[src/rtl/bus_timer_mailbox.sv]
// Memory-mapped CPU bus responder: 32-bit compare timer with interrupt, a scratch
// register and a transmit mailbox FIFO drained over a valid/ready port.
`timescale 1ns/1ps
module bus_timer_mailbox #(
  parameter int FIFO_DEPTH = 8,
  parameter int CNT_W      = 32
) (
  input  logic        clk,
  input  logic        rst,
  input  logic [31:0] addr,
  input  logic        cs,
  input  logic        wr_rd,
  input  logic [31:0] data_bus_write,
  output logic [31:0] data_bus_read,
  output logic        irq,
  output logic        out_valid,
  input  logic        out_ready,
  output logic [31:0] out_data
);

  localparam int PTR_W = $clog2(FIFO_DEPTH);
  localparam logic [PTR_W:0] DEPTH_C = (PTR_W+1)'(FIFO_DEPTH);

  typedef enum logic [2:0] {
    A_CTRL, A_COMPARE, A_COUNT, A_STATUS, A_FIFO, A_SCRATCH, A_RSV6, A_RSV7
  } reg_addr_e;

  logic             r_en, r_autoreload, r_irq_en;
  logic [CNT_W-1:0] r_compare, r_count;
  logic             r_match, r_overflow, r_irq;
  logic [31:0]      r_scratch;

  logic [31:0]      r_mem [FIFO_DEPTH];
  logic [PTR_W-1:0] r_wr_ptr, r_rd_ptr;
  logic [PTR_W:0]   r_fifo_cnt;
  logic [31:0]      r_out_data;

  reg_addr_e        w_sel;
  logic             w_wr, w_hit, w_full, w_empty, w_pop, w_push_ok, w_set_ovf;
  logic             w_wr_fifo, w_wr_stat;
  logic [PTR_W-1:0] w_rd_ptr_nxt;
  logic             w_unused;

  // Only addr[4:2] selects a register; the remaining address bits are don't-care.
  assign w_unused  = &{1'b0, addr[31:5], addr[1:0]};

  assign w_sel     = reg_addr_e'(addr[4:2]);
  assign w_wr      = cs & wr_rd;
  assign w_wr_fifo = w_wr && (w_sel == A_FIFO);
  assign w_wr_stat = w_wr && (w_sel == A_STATUS);
  assign w_hit     = r_en && (r_count == r_compare);

  assign w_empty   = (r_fifo_cnt == '0);
  assign w_full    = (r_fifo_cnt == DEPTH_C);
  assign w_pop     = !w_empty && out_ready;
  // A full FIFO still accepts a word when the head leaves in the same cycle.
  assign w_push_ok = w_wr_fifo && (!w_full || w_pop);
  assign w_set_ovf = w_wr_fifo && w_full && !w_pop;
  assign w_rd_ptr_nxt = w_pop ? r_rd_ptr + 1'b1 : r_rd_ptr;

  assign irq       = r_irq;
  assign out_valid = !w_empty;
  assign out_data  = r_out_data;

  // NOTE: sequential state uses non-blocking assignments so every register samples pre-edge values.
  always_ff @(posedge clk or negedge rst) begin
    if (!rst) begin
      r_en         <= 1'b0;
      r_autoreload <= 1'b0;
      r_irq_en     <= 1'b0;
      r_compare    <= '1;
      r_count      <= '0;
      r_match      <= 1'b0;
      r_overflow   <= 1'b0;
      r_irq        <= 1'b0;
      r_scratch    <= '0;
    end else begin
      if (w_wr && w_sel == A_CTRL)
        {r_irq_en, r_autoreload, r_en} <= data_bus_write[2:0];
      if (w_wr && w_sel == A_COMPARE)
        r_compare <= data_bus_write[CNT_W-1:0];
      if (w_wr && w_sel == A_SCRATCH)
        r_scratch <= data_bus_write;

      if (w_wr && w_sel == A_COUNT)
        r_count <= data_bus_write[CNT_W-1:0];
      else if (r_en)
        r_count <= (w_hit && r_autoreload) ? '0 : r_count + 1'b1;

      // Hardware set beats a same-cycle write-one-to-clear.
      if (w_hit)
        r_match <= 1'b1;
      else if (w_wr_stat && data_bus_write[0])
        r_match <= 1'b0;
      if (w_set_ovf)
        r_overflow <= 1'b1;
      else if (w_wr_stat && data_bus_write[1])
        r_overflow <= 1'b0;

      r_irq <= r_match & r_irq_en;
    end
  end

  // NOTE: the storage array has no reset; only pointers and count define its contents.
  always_ff @(posedge clk) begin
    if (w_push_ok)
      r_mem[r_wr_ptr] <= data_bus_write;
  end

  always_ff @(posedge clk or negedge rst) begin
    if (!rst) begin
      r_wr_ptr   <= '0;
      r_rd_ptr   <= '0;
      r_fifo_cnt <= '0;
      r_out_data <= '0;
    end else begin
      if (w_push_ok) r_wr_ptr <= r_wr_ptr + 1'b1;
      r_rd_ptr <= w_rd_ptr_nxt;
      case ({w_push_ok, w_pop})
        2'b10:   r_fifo_cnt <= r_fifo_cnt + 1'b1;
        2'b01:   r_fifo_cnt <= r_fifo_cnt - 1'b1;
        default: r_fifo_cnt <= r_fifo_cnt;
      endcase
      // Forward the incoming word when it lands in the slot that becomes the head.
      if (w_push_ok && (r_wr_ptr == w_rd_ptr_nxt))
        r_out_data <= data_bus_write;
      else
        r_out_data <= r_mem[w_rd_ptr_nxt];
    end
  end

  // NOTE: defaulting the output first keeps this combinational block latch-free.
  always_comb begin
    data_bus_read = '0;
    if (cs && !wr_rd) begin
      case (w_sel)
        A_CTRL:    data_bus_read[2:0] = {r_irq_en, r_autoreload, r_en};
        A_COMPARE: data_bus_read[CNT_W-1:0] = r_compare;
        A_COUNT:   data_bus_read[CNT_W-1:0] = r_count;
        A_STATUS: begin
          data_bus_read[0]           = r_match;
          data_bus_read[1]           = r_overflow;
          data_bus_read[2]           = w_full;
          data_bus_read[3]           = w_empty;
          data_bus_read[8 +: PTR_W+1] = r_fifo_cnt;
        end
        A_SCRATCH: data_bus_read = r_scratch;
        default:   data_bus_read = '0;
      endcase
    end
  end

endmodule

[config.mk]
export PLATFORM = asap7
export DESIGN_NAME = bus_timer_mailbox
export DESIGN_NICKNAME = d
export VERILOG_FILES = /design/src/rtl/bus_timer_mailbox.sv
export SDC_FILE = /design/constraint.sdc
export NUM_CORES = 1
export LEC_CHECK = 0
export BUFFER_PORTS_ARGS = -buffer_cell BUFx2_ASAP7_75t_R
export CORE_MARGIN = 1.2
export CORE_UTILIZATION = 24
export CORNER = WC
export DETAILED_ROUTE_END_ITERATION = 10
export GPL_TIMING_DRIVEN = 0
export PLACE_DENSITY = 0.4
export SLEW_MARGIN = 20
export SYNTH_ARGS = -nofsm -noshare
export SYNTH_HDL_FRONTEND = slang
export SYNTH_SLANG_ARGS = --single-unit
[constraint.sdc]
# times in ps, capacitances in fF
create_clock -name clk -period 960 [get_ports clk]
set_clock_uncertainty 15 [all_clocks]
set_input_delay 240 -clock clk [delete_from_list [all_inputs] [get_ports clk]]
set_output_delay 240 -clock clk [all_outputs]
set_load 0.5 [all_outputs]
**After elaboration in Yosys (flattened, before gate mapping)**

Memory sizes are Yosys's and may differ from the RTL's. A register that Yosys moved wholly into a read port is not among the register bits.
Index checks and enable logic that the tools add are counted.

- Word-level logic and storage cells: 73
- Bits in latches: 0
- Memories kept: 1
- Output and inout port bits: 66
- Flip-flop bits (word level): 112
- RAM bits: 256
- Bits in read-only memories: 0
- Input port bits: 69

Memory list:

| name | words | bits a word | rd ports | clocked after Yosys merged registers in | wr ports | RTL line | RTL |
|---|---|---|---|---|---|---|---|
| r_mem | 8 | 32 | 1 | 1 | 1 | 33 | `logic [31:0] r_mem [FIFO_DEPTH];` |

- Reduce and logical (&&, ||, !) cells: 27
- Add/sub/neg operators: 5
- Magnitude comparators: 0
- Bitwise logic cells: 2
- $mul: 0
- Equality and inequality tests: 9
- Muxes and demuxes: 17
- Shift operators: 0
- Div/mod/pow operators: 0

Operator list:

| operator | number |
|---|---|
| 32-bit two-way mux | 4 |
| 20-bit case mux with 3 select lines | 1 |
| 32-bit by 1-bit adder with 32-bit output, second input constant | 1 |
| 32-bit equality test | 1 |
| 4-bit case mux with 4 select lines | 1 |
| 1-bit logical AND | 15 |
| 3-bit case mux with 5 select lines | 1 |
| 4-bit case mux with 3 select lines | 1 |
| 4-bit case mux with 2 select lines | 1 |
| 2-bit nonzero test | 4 |
| 3-bit by 1-bit adder with 3-bit output, second input constant | 2 |
| 3-bit by 2-bit equality test with 1-bit output, second input constant | 2 |
| 3-bit equality test, second input constant | 2 |
| 1-bit two-way mux | 6 |
| 1-bit zero test | 5 |
| 4-bit by 1-bit adder with 4-bit output, second input constant | 1 |
| 4-bit equality test, second input constant | 1 |
| 4-bit zero test | 1 |
| 1-bit case mux with 4 select lines | 1 |
| 4-bit by 1-bit subtractor with 4-bit output, second input constant | 1 |
| 3-bit by 1-bit equality test with 1-bit output, second input constant | 1 |
| 3-bit zero test | 1 |
| 3-bit two-way mux | 1 |
| 1-bit bitwise AND | 2 |
| other kinds (3) | 3 |

**Longest topological paths before layout**

Gate-level depths: netlist of the first run.

- Depth in word-level cells: 7
- Depth in mapped cells: 10
- Gate-level depth less buffers: 8

**Least setup slack after synthesis of the first run**

OpenSTA, ideal clock, no wires.

- Kind: input to output
- Start point: input addr[4]
- End point: output data_bus_read[2]
- Cell stages on the path: 8
- Required time: 705.0 ps
- Data arrival time: 520.7 ps
- Setup slack: 184.3 ps
- Path buffers: 1
- Path through: BUFx2 INVx1 AND3x1 AND3x1 INVx1 OA211x2 OA21x2 NOR2x1

- Word-level cells in the longest chain between the ends: 3
- Elaborated cells between the ends (all ways): 7
- Classes of those cells: 4 x eq/ne; 2 x mux; 1 x reduce/logical

RTL lines:

| element | RTL line | RTL |
|---|---|---|
| start, declared | 10 | `input logic [31:0] addr,` |
| 3-bit equality test, or another cell as far along | 136 | `case (w_sel)` |
| 3-bit case mux with 5 select lines * | 136 |  |
| 32-bit two-way mux * | 135 | `if (cs && !wr_rd) begin` |
| end, declared | 14 | `output logic [31:0] data_bus_read,` |

Every way passes the cells marked *; elsewhere a longest branch is shown, timed or not.

**Worst setup path after layout of the first run**

- Start point: input addr[3]
- End point: output data_bus_read[15]

- Word-level cells in the longest chain between the ends: 3
- Elaborated cells between the ends (all ways): 5
- Classes of those cells: 3 x eq/ne; 2 x mux

RTL lines:

| element | RTL line |
|---|---|
| 3-bit equality test, or another cell as far along | 136 |
| 20-bit case mux with 3 select lines * | 136 |
| 32-bit two-way mux * | 135 |

Marks and branches as above.

==> qor.csv, run 1 <==
metric,value,unit
status,finished clean,
initial DRC count,418,
cell-internal power,1.25,mW
final worst hold slack,70.7,ps
Filler Cell Count,5320,
DR DRC count,0,
Initial Util,0.242,
crit path launch type,input pin,
setup TNS,0,ps
die area,1360,sq um
CP Capture Type,output pin,
Slew @ Worst Pin,160,ps
M3 routed wirelength,4.63,mm
number of port buffers,104,
WP data required,705,ps
first-pass GRT wire length,12.6,mm
die width,36.9,um
post-cts resize count,0,
DRT Pass-1 Iters,4,
register area share after synthesis,0.454,
Synth Area per Inst,0.136,sq um
max cap viols,0,
power per cell area,5840,nW/um^2
routed via count,20670,
fin nets,2438,
largest net degree at the start of global routing,45,
"CTS clk-pin slew, worst paths",25,ps
Netlist Area Pre-Place,285,sq um
Combinational Power Share,0.421,
Avg WL per Cell,3.34,um
dpl ws,65.6,ps
synthesis-to-finish area growth,12.3,%
Final Hold Fails,0,
clock latency reported for the late side of the worst-skew pair,141,ps
post-DP HPWL,6.82,mm
CTS Root Cell,BUFx8,
Ys Warns,1,
synth cell count leaders,"394 x NOR2x1, 373 x AO21x1, 256 x DFFHQNx1",
Pwr Total,1.87,mW
top area cells in the synthesized netlist,"DFFHQNx1 26%, DFFASRHQNx1 19%, NOR2x1 12%",
GRT Util Overall,0.0777,
worst setup margin,98.1,ps
synthesized flop and latch total,400,
crit-path max cell delay,76,ps
"Arr. time, crit path",607,ps
most common cell in the netlist,NOR2x1,
Synth cell types,37,
fin crit share,0.898,
Die H,36.9,um
worst relative slew slack,0.500,
Crit path buffers/inverters,5,
vias per inst,7.65,
share of layout cells above drive strength 1,0.310,
CTS H-tree lvls,1,
postcts setup bufs,0,
vias in the first global route,18380,
FMAX,1160,MHz
Synth Flop Type,DFFHQNx1,
CTS sink count,400,
Sequential Power Share,0.408,
crit-path most repeated cell,BUFx2,
Max VDD drop,0.00149,V
IO Count,135,
Synth area leader,DFFHQNx1,
RD Place Congestion,0.580,
max-slew violation count,0,
Longest Clk Path Bufs,3,
total routed wirelength,9.03,mm
worst hold path type,reg -> reg,
minimum clock period,862,ps
M4 wire len,516,um
switching share of power,0.331,
CTS Hold Buffers Added,0,
number of CTS-inserted buffers,25,
final instance area,320,sq um
post-synth top area share,0.262,
dpl cell area,309,sq um
TritonCTS clock tree,built,
global route overflow,0,
crit-path max FO,10,
Final setup viols,0,
Crit Path Category,in -> out,
synthesized instance count,2090,
leakage power,3550,nW
CP top delay family,buffers and inverters,
DRT M2 WL,3.71,mm
num rows,127,
NetSw,618,uW
RSZ-0062 raised after global routing,false,
# diodes,0,
share of power burned in the clock network,0.171,
critical path cell sequence,BUFx2 > INVx1 > OR2x2 > BUFx2 > BUFx2 > NOR2x1 > OA21x2 > BUFx2,
Antenna Nets Post-Route,0,
slowest CP cell,BUFx2,
asr flop ratio synth,0.360,
core area,1180,sq um
==> stage by stage <==
step | util | cells
2_1_floorplan | - | 2233
3_3_place_gp | 0.261 | 2655
5_1_grt | 0.271 | 2703
3_5_place_dp | 0.262 | 2658
6_report | 0.271 | 2703
4_1_cts | 0.271 | 2703
==> registers in the layout, indices dropped and copies added (netlist names), 3 cells and up <==
register	count
r_compare	32
r_fifo_cnt	4
r_mem	256
r_rd_ptr	3
r_wr_ptr	3
out_data	32
r_count	32
r_scratch	32
==> area by class of cell <==
class | count | area (sq um) | share of cell area
tie cells | 144 | 6.30 | 0.0197
clock buffers | 38 | 9.99 | 0.0312
plain buffers | 184 | 13.6 | 0.0426
well taps | 318 | 9.27 | 0.0290
repair buffers | 107 | 8.76 | 0.0274
flip-flops and latches | 400 | 129 | 0.404
clock inverters | 7 | 0.816 | 0.00255
inverters | 98 | 4.29 | 0.0134
multi-input cells | 1407 | 138 | 0.430
==> power by group through the flow <==
stage	sequential, mW	combinational (mW)	clock (mW)
after global placement	0.774	0.787	0
after CTS	0.762	0.794	0.325
after global routing	0.772	0.828	0.336
after floorplan	0.753	0.624	0
final	0.762	0.787	0.319
after detailed placement	0.773	0.790	0
==> worst paths after layout <==
| check | start | endpoint | slack [ps] | cells after the start |
|---|---|---|---|---|
| min | r_overflow | r_overflow | 71 | 1 |
| min reg2reg | r_overflow | r_overflow | 71 | 1 |
| max | addr[3] | data_bus_read[15] | 98 | 8 |
| max in group asynchronous | rst | r_compare[7] | 578 | 4 |
| max reg2reg | r_fifo_cnt[2] | out_data[16] | 145 | 9 |
| min in group asynchronous | rst | r_scratch[29] | 86 | 1 |
==> cell usage in the layout (no fill, tap or decap), types with 13 or more instances in the layout <==
cell / synthesis / final
AO221x1: 36 / 36
OA21x2: 39 / 39
OR4x1: 19 / 19
BUFx2: 177 / 283
XOR2x2: 27 / 27
AO22x1: 18 / 18
DFFASRHQNx1: 144 / 144
NOR2x1: 394 / 394
NAND2x1: 41 / 41
AND3x1: 18 / 18
DFFHQNx1: 256 / 256
TIEHIx1: 1 / 144
AOI21x1: 36 / 36
AO21x1: 373 / 373
INVx1: 98 / 98
BUFx16f: 0 / 24
OA211x2: 61 / 61
XNOR2x2: 21 / 21
OR3x1: 24 / 24
AND2x2: 202 / 202
OA33x2: 32 / 32
OAI22x1: 13 / 13
==> metal layers <==
metal / global-route usage / part of all wire / vias up
M6: 0 / 0 / 0
M2: 0.179 / 0.41 / 12123
M4: 0.0120 / 0.057 / 140
M5: 0.0114 / 0.019 / 0
M1: - / - / 7457
M7: 0 / 0 / -
M3: 0.171 / 0.51 / 950
==> cells by family (layout without fill, tap and decap cells) <==
kind of cell | count (synthesis) | count (layout) | synth area share
and+or+nand+nor | 732 | 732 | 0.228
AOI/OAI and AO/OA | 625 | 625 | 0.227
DFF | 400 | 400 | 0.454
buffers and inverters | 282 | 434 | 0.0629
xor gates and xnor gates | 48 | 48 | 0.0270
adders and majority gates | 2 | 2 | 0.00143
other | 1 | 144 | 0.000153
No activity file was read; power rests on OpenSTA's default activity.
==> inputs of run 2 (changes only) <==
--- a/config.mk
+++ b/config.mk
@@ -5,13 +5,13 @@
 export SDC_FILE = /design/constraint.sdc
 export NUM_CORES = 1
 export LEC_CHECK = 0
-export BUFFER_PORTS_ARGS = -buffer_cell BUFx2_ASAP7_75t_R
 export CORE_MARGIN = 1.2
 export CORE_UTILIZATION = 24
 export CORNER = WC
 export DETAILED_ROUTE_END_ITERATION = 10
+export DONT_BUFFER_PORTS = 1
 export GPL_TIMING_DRIVEN = 0
-export PLACE_DENSITY = 0.4
+export PLACE_DENSITY = 0.39
 export SLEW_MARGIN = 20
 export SYNTH_ARGS = -nofsm -noshare
 export SYNTH_HDL_FRONTEND = slang
==> run 2 against run 1 <==
Effect of this change:
- critical path depth fell by 1
- routed wire length barely moved
- die area unchanged
- worst setup slack better by 29 ps
- critical path type unchanged
- largest power group unchanged
==> qor.csv, run 2 (synthesis gave the netlist of run 1 again) <==
metric,value,unit,change
"Arr. time, crit path",577,ps,was 607 ps
CTS Root Cell,BUFx8,,unchanged
max cap viols,0,,unchanged
clock latency reported for the late side of the worst-skew pair,141,ps,about the same
DRT Pass-1 Iters,6,,was 4
CTS H-tree lvls,1,,unchanged
status,finished clean,,unchanged
synthesis-to-finish area growth,9.09,%,was 12.3%
M4 GRT Util,0.0160,,was 0.0120
Pwr Total,1.83,mW,was 1.87 mW
"commonest non-fill, non-tap cell in the layout",NOR2x1,,unchanged
RSZ-0062 raised after global routing,false,,unchanged
Filler Cell Count,5125,,was 5320
vias per inst,7.76,,was 7.65
"CTS clk-pin slew, worst paths",24,ps,was 25 ps
power per cell area,5870,nW/um^2,was 5840 nW/um^2
CTS Hold Buffers Added,0,,unchanged
Die H,36.9,um,unchanged
TritonCTS clock tree,built,,unchanged
GRT Util Overall,0.0773,,was 0.0777
most frequent cells in the layout,"394 x NOR2x1, 373 x AO21x1, 256 x DFFHQNx1, 202 x AND2x2, 183 x BUFx2",,"was 394 x NOR2x1, 373 x AO21x1, 283 x BUFx2, 256 x DFFHQNx1, 202 x AND2x2"
crit path launch type,input pin,,unchanged
worst relative slew slack,0.374,,was 0.500
number of port buffers,0,,was 104
leakage power,3380,nW,was 3550 nW
Crit Path Category,in -> out,,unchanged
post-DP HPWL,6.80,mm,was 6.82 mm
fin crit share,0.867,,was 0.898
Final Hold Fails,0,,unchanged
Largest Register,r_mem,,unchanged
routed via count,20167,,was 20670
HP Start,r_overflow,,unchanged
Final setup viols,0,,unchanged
Longest Clk Path Bufs,3,,unchanged
global route overflow,0,,unchanged
Max VDD drop,0.00163,V,was 0.00149 V
worst setup margin,128,ps,was 98.1 ps
postcts setup bufs,0,,unchanged
setup TNS,0,ps,unchanged
WP data required,705,ps,about the same
vias in the first global route,17629,,was 18380
GR Util M2,0.173,,was 0.179
Reg2Reg Depth,9,,unchanged
routing usage on M3,0.168,,was 0.171
reg-to-reg endpoint,out_data[13],,was out_data[16]
dpl ws,103,ps,was 65.6 ps
core area,1180,sq um,unchanged
crit-path max FO,10,,unchanged
CTS sink count,400,,unchanged
GR peak layer,M2,,unchanged
initial DRC count,469,,was 418
total routed wirelength,9.04,mm,was 9.03 mm
worst hold path type,reg -> reg,,unchanged
CP Capture Type,output pin,,unchanged
max-slew violation count,0,,unchanged
post-cts resize count,0,,unchanged
die area,1360,sq um,unchanged
num rows,127,,unchanged
Worst R2R Start,r_fifo_cnt[2],,unchanged
DR DRC count,0,,unchanged
# diodes,0,,unchanged
Avg WL per Cell,3.48,um,was 3.34 um
max FFs per register,256,,unchanged
die width,36.9,um,unchanged
Hold Path Depth,1,,unchanged
Slew @ Worst Pin,200,ps,was 160 ps
fin nets,2333,,was 2438
FMAX,1200,MHz,was 1160 MHz
Initial Util,0.242,,unchanged
minimum clock period,832,ps,was 862 ps
WHS Endpoint,r_overflow,,unchanged
Antenna Nets Post-Route,0,,unchanged
first-pass GRT wire length,12.4,mm,was 12.6 mm
RD Place Congestion,0.584,,was 0.580
number of CTS-inserted buffers,25,,unchanged
largest net degree at the start of global routing,145,,was 45
IO Count,135,,unchanged
flop2flop setup slack,158,ps,was 145 ps
share of layout cells above drive strength 1,0.278,,was 0.310
## run 2: cell types whose count changed in the layout (fill, tap and decap cells not counted), sizes merged
cell,previous run,this run
CKINVDC,1,0
BUF,329,225
## run 2: final cells by class
class / instances / area (sq um) / area share
inverter: 98 / 4.29 / 0.0138
tap: 318 / 9.27 / 0.0298
multi-input combinational: 1407 / 138 / 0.443
clock buffer: 39 / 9.01 / 0.0290
sequential: 400 / 129 / 0.416
timing repair buffer: 2 / 0.875 / 0.00281
tie: 144 / 6.30 / 0.0203
buffer: 184 / 13.6 / 0.0439
clock inverter: 6 / 0.481 / 0.00155
## run 2: through the flow
step            util  hold slack [ps]  instance area (sq um)  cells
3_5_place_dp   0.255             69.0                    300   2551
6_report       0.264             71.7                    311   2598
2_1_floorplan      -             64.4                    291   2233
4_1_cts        0.263             46.0                    310   2596
5_1_grt        0.264             71.6                    311   2598
3_3_place_gp   0.255             70.6                    300   2551
## run 2: worst max-delay path, cell delays in order
cell,delay (ps)
BUFx2,41
OR2x2,51
OR2x2,33
BUFx2,40
BUFx2,81
OAI22x1,41
OA21x2,43
## run 2: how the worst max path moves through the flow
stage,end,cells after the start,slack [ps],from
global route,data_bus_read[11],7,119,addr[4]
detailed placement,out_data[16],9,103,out_ready
CTS,data_bus_read[2],8,130,addr[4]
global placement,out_data[16],9,99,out_ready
finish,data_bus_read[11],7,128,addr[4]
floorplan,data_bus_read[2],8,184,addr[4]
## run 2: power by group
part           total (mW)  internal (mW)  leakage (nW)  switching [mW]
clock               0.294          0.152           196           0.142
sequential          0.761          0.646          1200           0.113
combinational       0.770          0.412          1980           0.356
## run 2: layer usage
layer,vias up,routed length (um)
M4,151,645
M3,1070,4580
M2,11697,3540
M7,-,0
M6,0,0
M5,2,270
M1,7247,-
==> inputs of run 3 (changes only) <==
--- a/config.mk
+++ b/config.mk
@@ -5,7 +5,7 @@
 export SDC_FILE = /design/constraint.sdc
 export NUM_CORES = 1
 export LEC_CHECK = 0
-export CORE_MARGIN = 1.2
+export ABC_AREA = 1
 export CORE_UTILIZATION = 24
 export CORNER = WC
 export DETAILED_ROUTE_END_ITERATION = 10
==> run 3 against run 2 <==
Effect of this change:
- die area grew 9.3%
- sequential share of layout area shrank 4.3 points
- fmax shrank 3.6%
- largest cell class unchanged
- clock power grew 6%
- critical path depth is the same
- first-iteration DRC count is the same
- sequential power shrank 6.3%
- flip-flop and latch count is the same
- core utilization shrank 0.27 points
==> qor.csv, run 3 <==
metric,value,unit,change
power per cell area,5580,nW/um^2,was 5870 nW/um^2
IO Count,135,,unchanged
final worst hold slack,46.1,ps,was 71.7 ps
synthesis-to-finish area growth,8.38,%,was 9.09%
most common cell in the netlist,NOR2x1,,unchanged
largest net degree at the start of global routing,145,,unchanged
Synth Flop Type,DFFHQNx1,,unchanged
leakage power,3640,nW,was 3380 nW
Crit Path Category,in -> out,,unchanged
GR peak layer,M2,,unchanged
WP data required,705,ps,about the same
final instance area,347,sq um,was 311 sq um
number of CTS-inserted buffers,26,,was 25
Slew @ Worst Pin,184,ps,was 200 ps
first-pass GRT wire length,14.6,mm,was 12.4 mm
post-cts resize count,0,,unchanged
post-DP HPWL,7.93,mm,was 6.80 mm
Max VDD drop,0.00184,V,was 0.00163 V
Largest Register,r_mem,,unchanged
Synth cell types,34,,was 37
worst setup margin,96.4,ps,was 128 ps
initial DRC count,469,,unchanged
worst relative slew slack,0.425,,was 0.374
fin crit share,0.900,,was 0.867
register area share after synthesis,0.404,,was 0.454
"commonest non-fill, non-tap cell in the layout",NOR2x1,,unchanged
GRT Util Overall,0.0837,,was 0.0773
fin nets,2600,,was 2333
M4 GRT Util,0.0184,,was 0.0160
global route overflow,0,,unchanged
# diodes,0,,unchanged
Longest Clk Path Bufs,3,,unchanged
max-slew violation count,0,,unchanged
status,finished clean,,unchanged
CTS sink count,400,,unchanged
Final Hold Fails,0,,unchanged
max cap viols,0,,unchanged
Die H,38.5,um,was 36.9 um
Avg WL per Cell,3.68,um,was 3.48 um
most frequent cells in the layout,"415 x NOR2x1, 357 x AOI21x1, 340 x AO21x1, 256 x DFFHQNx1, 185 x BUFx2",,"was 394 x NOR2x1, 373 x AO21x1, 256 x DFFHQNx1, 202 x AND2x2, 183 x BUFx2"
synthesized instance count,2357,,was 2090
dpl ws,104,ps,was 103 ps
DRT Pass-1 Iters,6,,unchanged
number of port buffers,0,,unchanged
Netlist Area Pre-Place,320,sq um,was 285 sq um
max FFs per register,256,,unchanged
Synth area leader,DFFHQNx1,,unchanged
CTS Hold Buffers Added,0,,unchanged
"Arr. time, crit path",609,ps,was 577 ps
top area cells in the synthesized netlist,"DFFHQNx1 23%, DFFASRHQNx1 17%, AOI21x1 13%",,"was DFFHQNx1 26%, DFFASRHQNx1 19%, NOR2x1 12%"
RSZ-0062 raised after global routing,false,,unchanged
CP Launch Point,addr[4],,unchanged
FMAX,1160,MHz,was 1200 MHz
share of layout cells above drive strength 1,0.159,,was 0.278
dpl cell area,336,sq um,was 300 sq um
synthesized flop and latch total,400,,unchanged
Pwr Total,1.94,mW,was 1.83 mW
Ys Warns,1,,unchanged
vias in the first global route,20237,,was 17629
synth cell count leaders,"415 x NOR2x1, 357 x AOI21x1, 340 x AO21x1",,"was 394 x NOR2x1, 373 x AO21x1, 256 x DFFHQNx1"
GR Util M2,0.209,,was 0.173
die area,1480,sq um,was 1360 sq um
Synth Area per Inst,0.136,sq um,about the same
num rows,135,,was 127
vias per inst,7.99,,was 7.76
postcts setup bufs,0,,unchanged
CP Capture Type,output pin,,unchanged
crit-path max FO,10,,unchanged
Worst R2R Start,r_fifo_cnt[2],,unchanged
total routed wirelength,10.6,mm,was 9.04 mm
setup TNS,0,ps,unchanged
CTS H-tree lvls,1,,unchanged
"CTS clk-pin slew, worst paths",25,ps,was 24 ps
core area,1330,sq um,was 1180 sq um
RD Place Congestion,0.569,,was 0.584
routed via count,23061,,was 20167
post-synth top area share,0.233,,was 0.262
DR DRC count,0,,unchanged
die width,38.5,um,was 36.9 um
CTS Root Cell,BUFx8,,unchanged
TritonCTS clock tree,built,,unchanged
Final setup viols,0,,unchanged
routing usage on M3,0.166,,was 0.168
clock latency reported for the late side of the worst-skew pair,150,ps,was 141 ps
crit path launch type,input pin,,unchanged
Antenna Nets Post-Route,0,,unchanged
worst hold path type,in -> async,,was reg -> reg
minimum clock period,864,ps,was 832 ps
Initial Util,0.241,,was 0.242
asr flop ratio synth,0.360,,unchanged
[run 3: cell count changes after synthesis, sizes merged, moves of 22 or more]
cell	previous run	this run
AOI21	36	357
AND2	202	24
OAI21	5	178
OA211	61	15
BUF	184	224
AO221	36	0
NAND3	1	35
AO21	373	340
OA21	39	7
OA33	32	0
XOR2	27	58
NOR2	394	421
NAND2	41	66
AND3	19	41
[run 3: path summary, 6_finish.rpt]
path                            cells past startpoint                 to  slack (ps)
worst max-delay path                                7  data_bus_read[21]          96
worst min register to register                      1         r_overflow          71
max in group asynchronous                           1       r_compare[4]         679
worst min-delay path                                0       r_autoreload          46
worst max register to register                     10       out_data[11]         265
min in group clk                                    1         r_overflow          71
[run 3: final cells by class]
class	instances	area, sq um
Buffer	224	17.2
Clock buffer	36	9.04
Clock inverter	10	1.25
Fill cell	5926	983
Inverter	113	5.00
Multi-Input combinational cell	1619	169
Sequential cell	400	129
Tap cell	338	9.86
Tie cell	144	6.30
Timing Repair Buffer	1	0.437
[run 3: per-layer routing]
| metal | part of all wire | wire [um] | vias to the layer above |
|---|---|---|---|
| M7 | 0 | 0 | - |
| M6 | 0 | 0 | 0 |
| M5 | 0.028 | 293 | 2 |
| M4 | 0.067 | 707 | 122 |
| M3 | 0.47 | 4970 | 1106 |
| M2 | 0.44 | 4650 | 13738 |
| M1 | - | - | 8093 |
[run 3: through the flow]
stage,std cells,utilization
finish,2885,0.261
global route,2885,0.261
floorplan,2500,-
CTS,2884,0.261
global placement,2838,0.253
detailed placement,2838,0.253
[run 3: logic make-up (layout without fill, tap and decap cells)]
family,Yosys count,after routing,synth area share
buffers and inverters,337,384,0.0692
DFF,400,400,0.404
adders and majority gates,2,2,0.00127
and+or+nand+nor,602,602,0.175
other,1,144,0.000137
xor gates and xnor gates,58,58,0.0290
AOI/OAI and AO/OA,957,957,0.321
[run 3: critical path, stage by stage]
cell and delay, ps:
INVx1 23, AND3x1 78, INVx1 60, BUFx2 82, OAI22x1 33, OA211x2 54, BUFx2 31
[run 3: power by group]
part	switching (mW)	leakage [nW]	internal [mW]	total [mW]
Combinational	0.534	2230	0.377	0.913
Clock	0.152	210	0.159	0.312
Sequential	0.113	1200	0.598	0.713
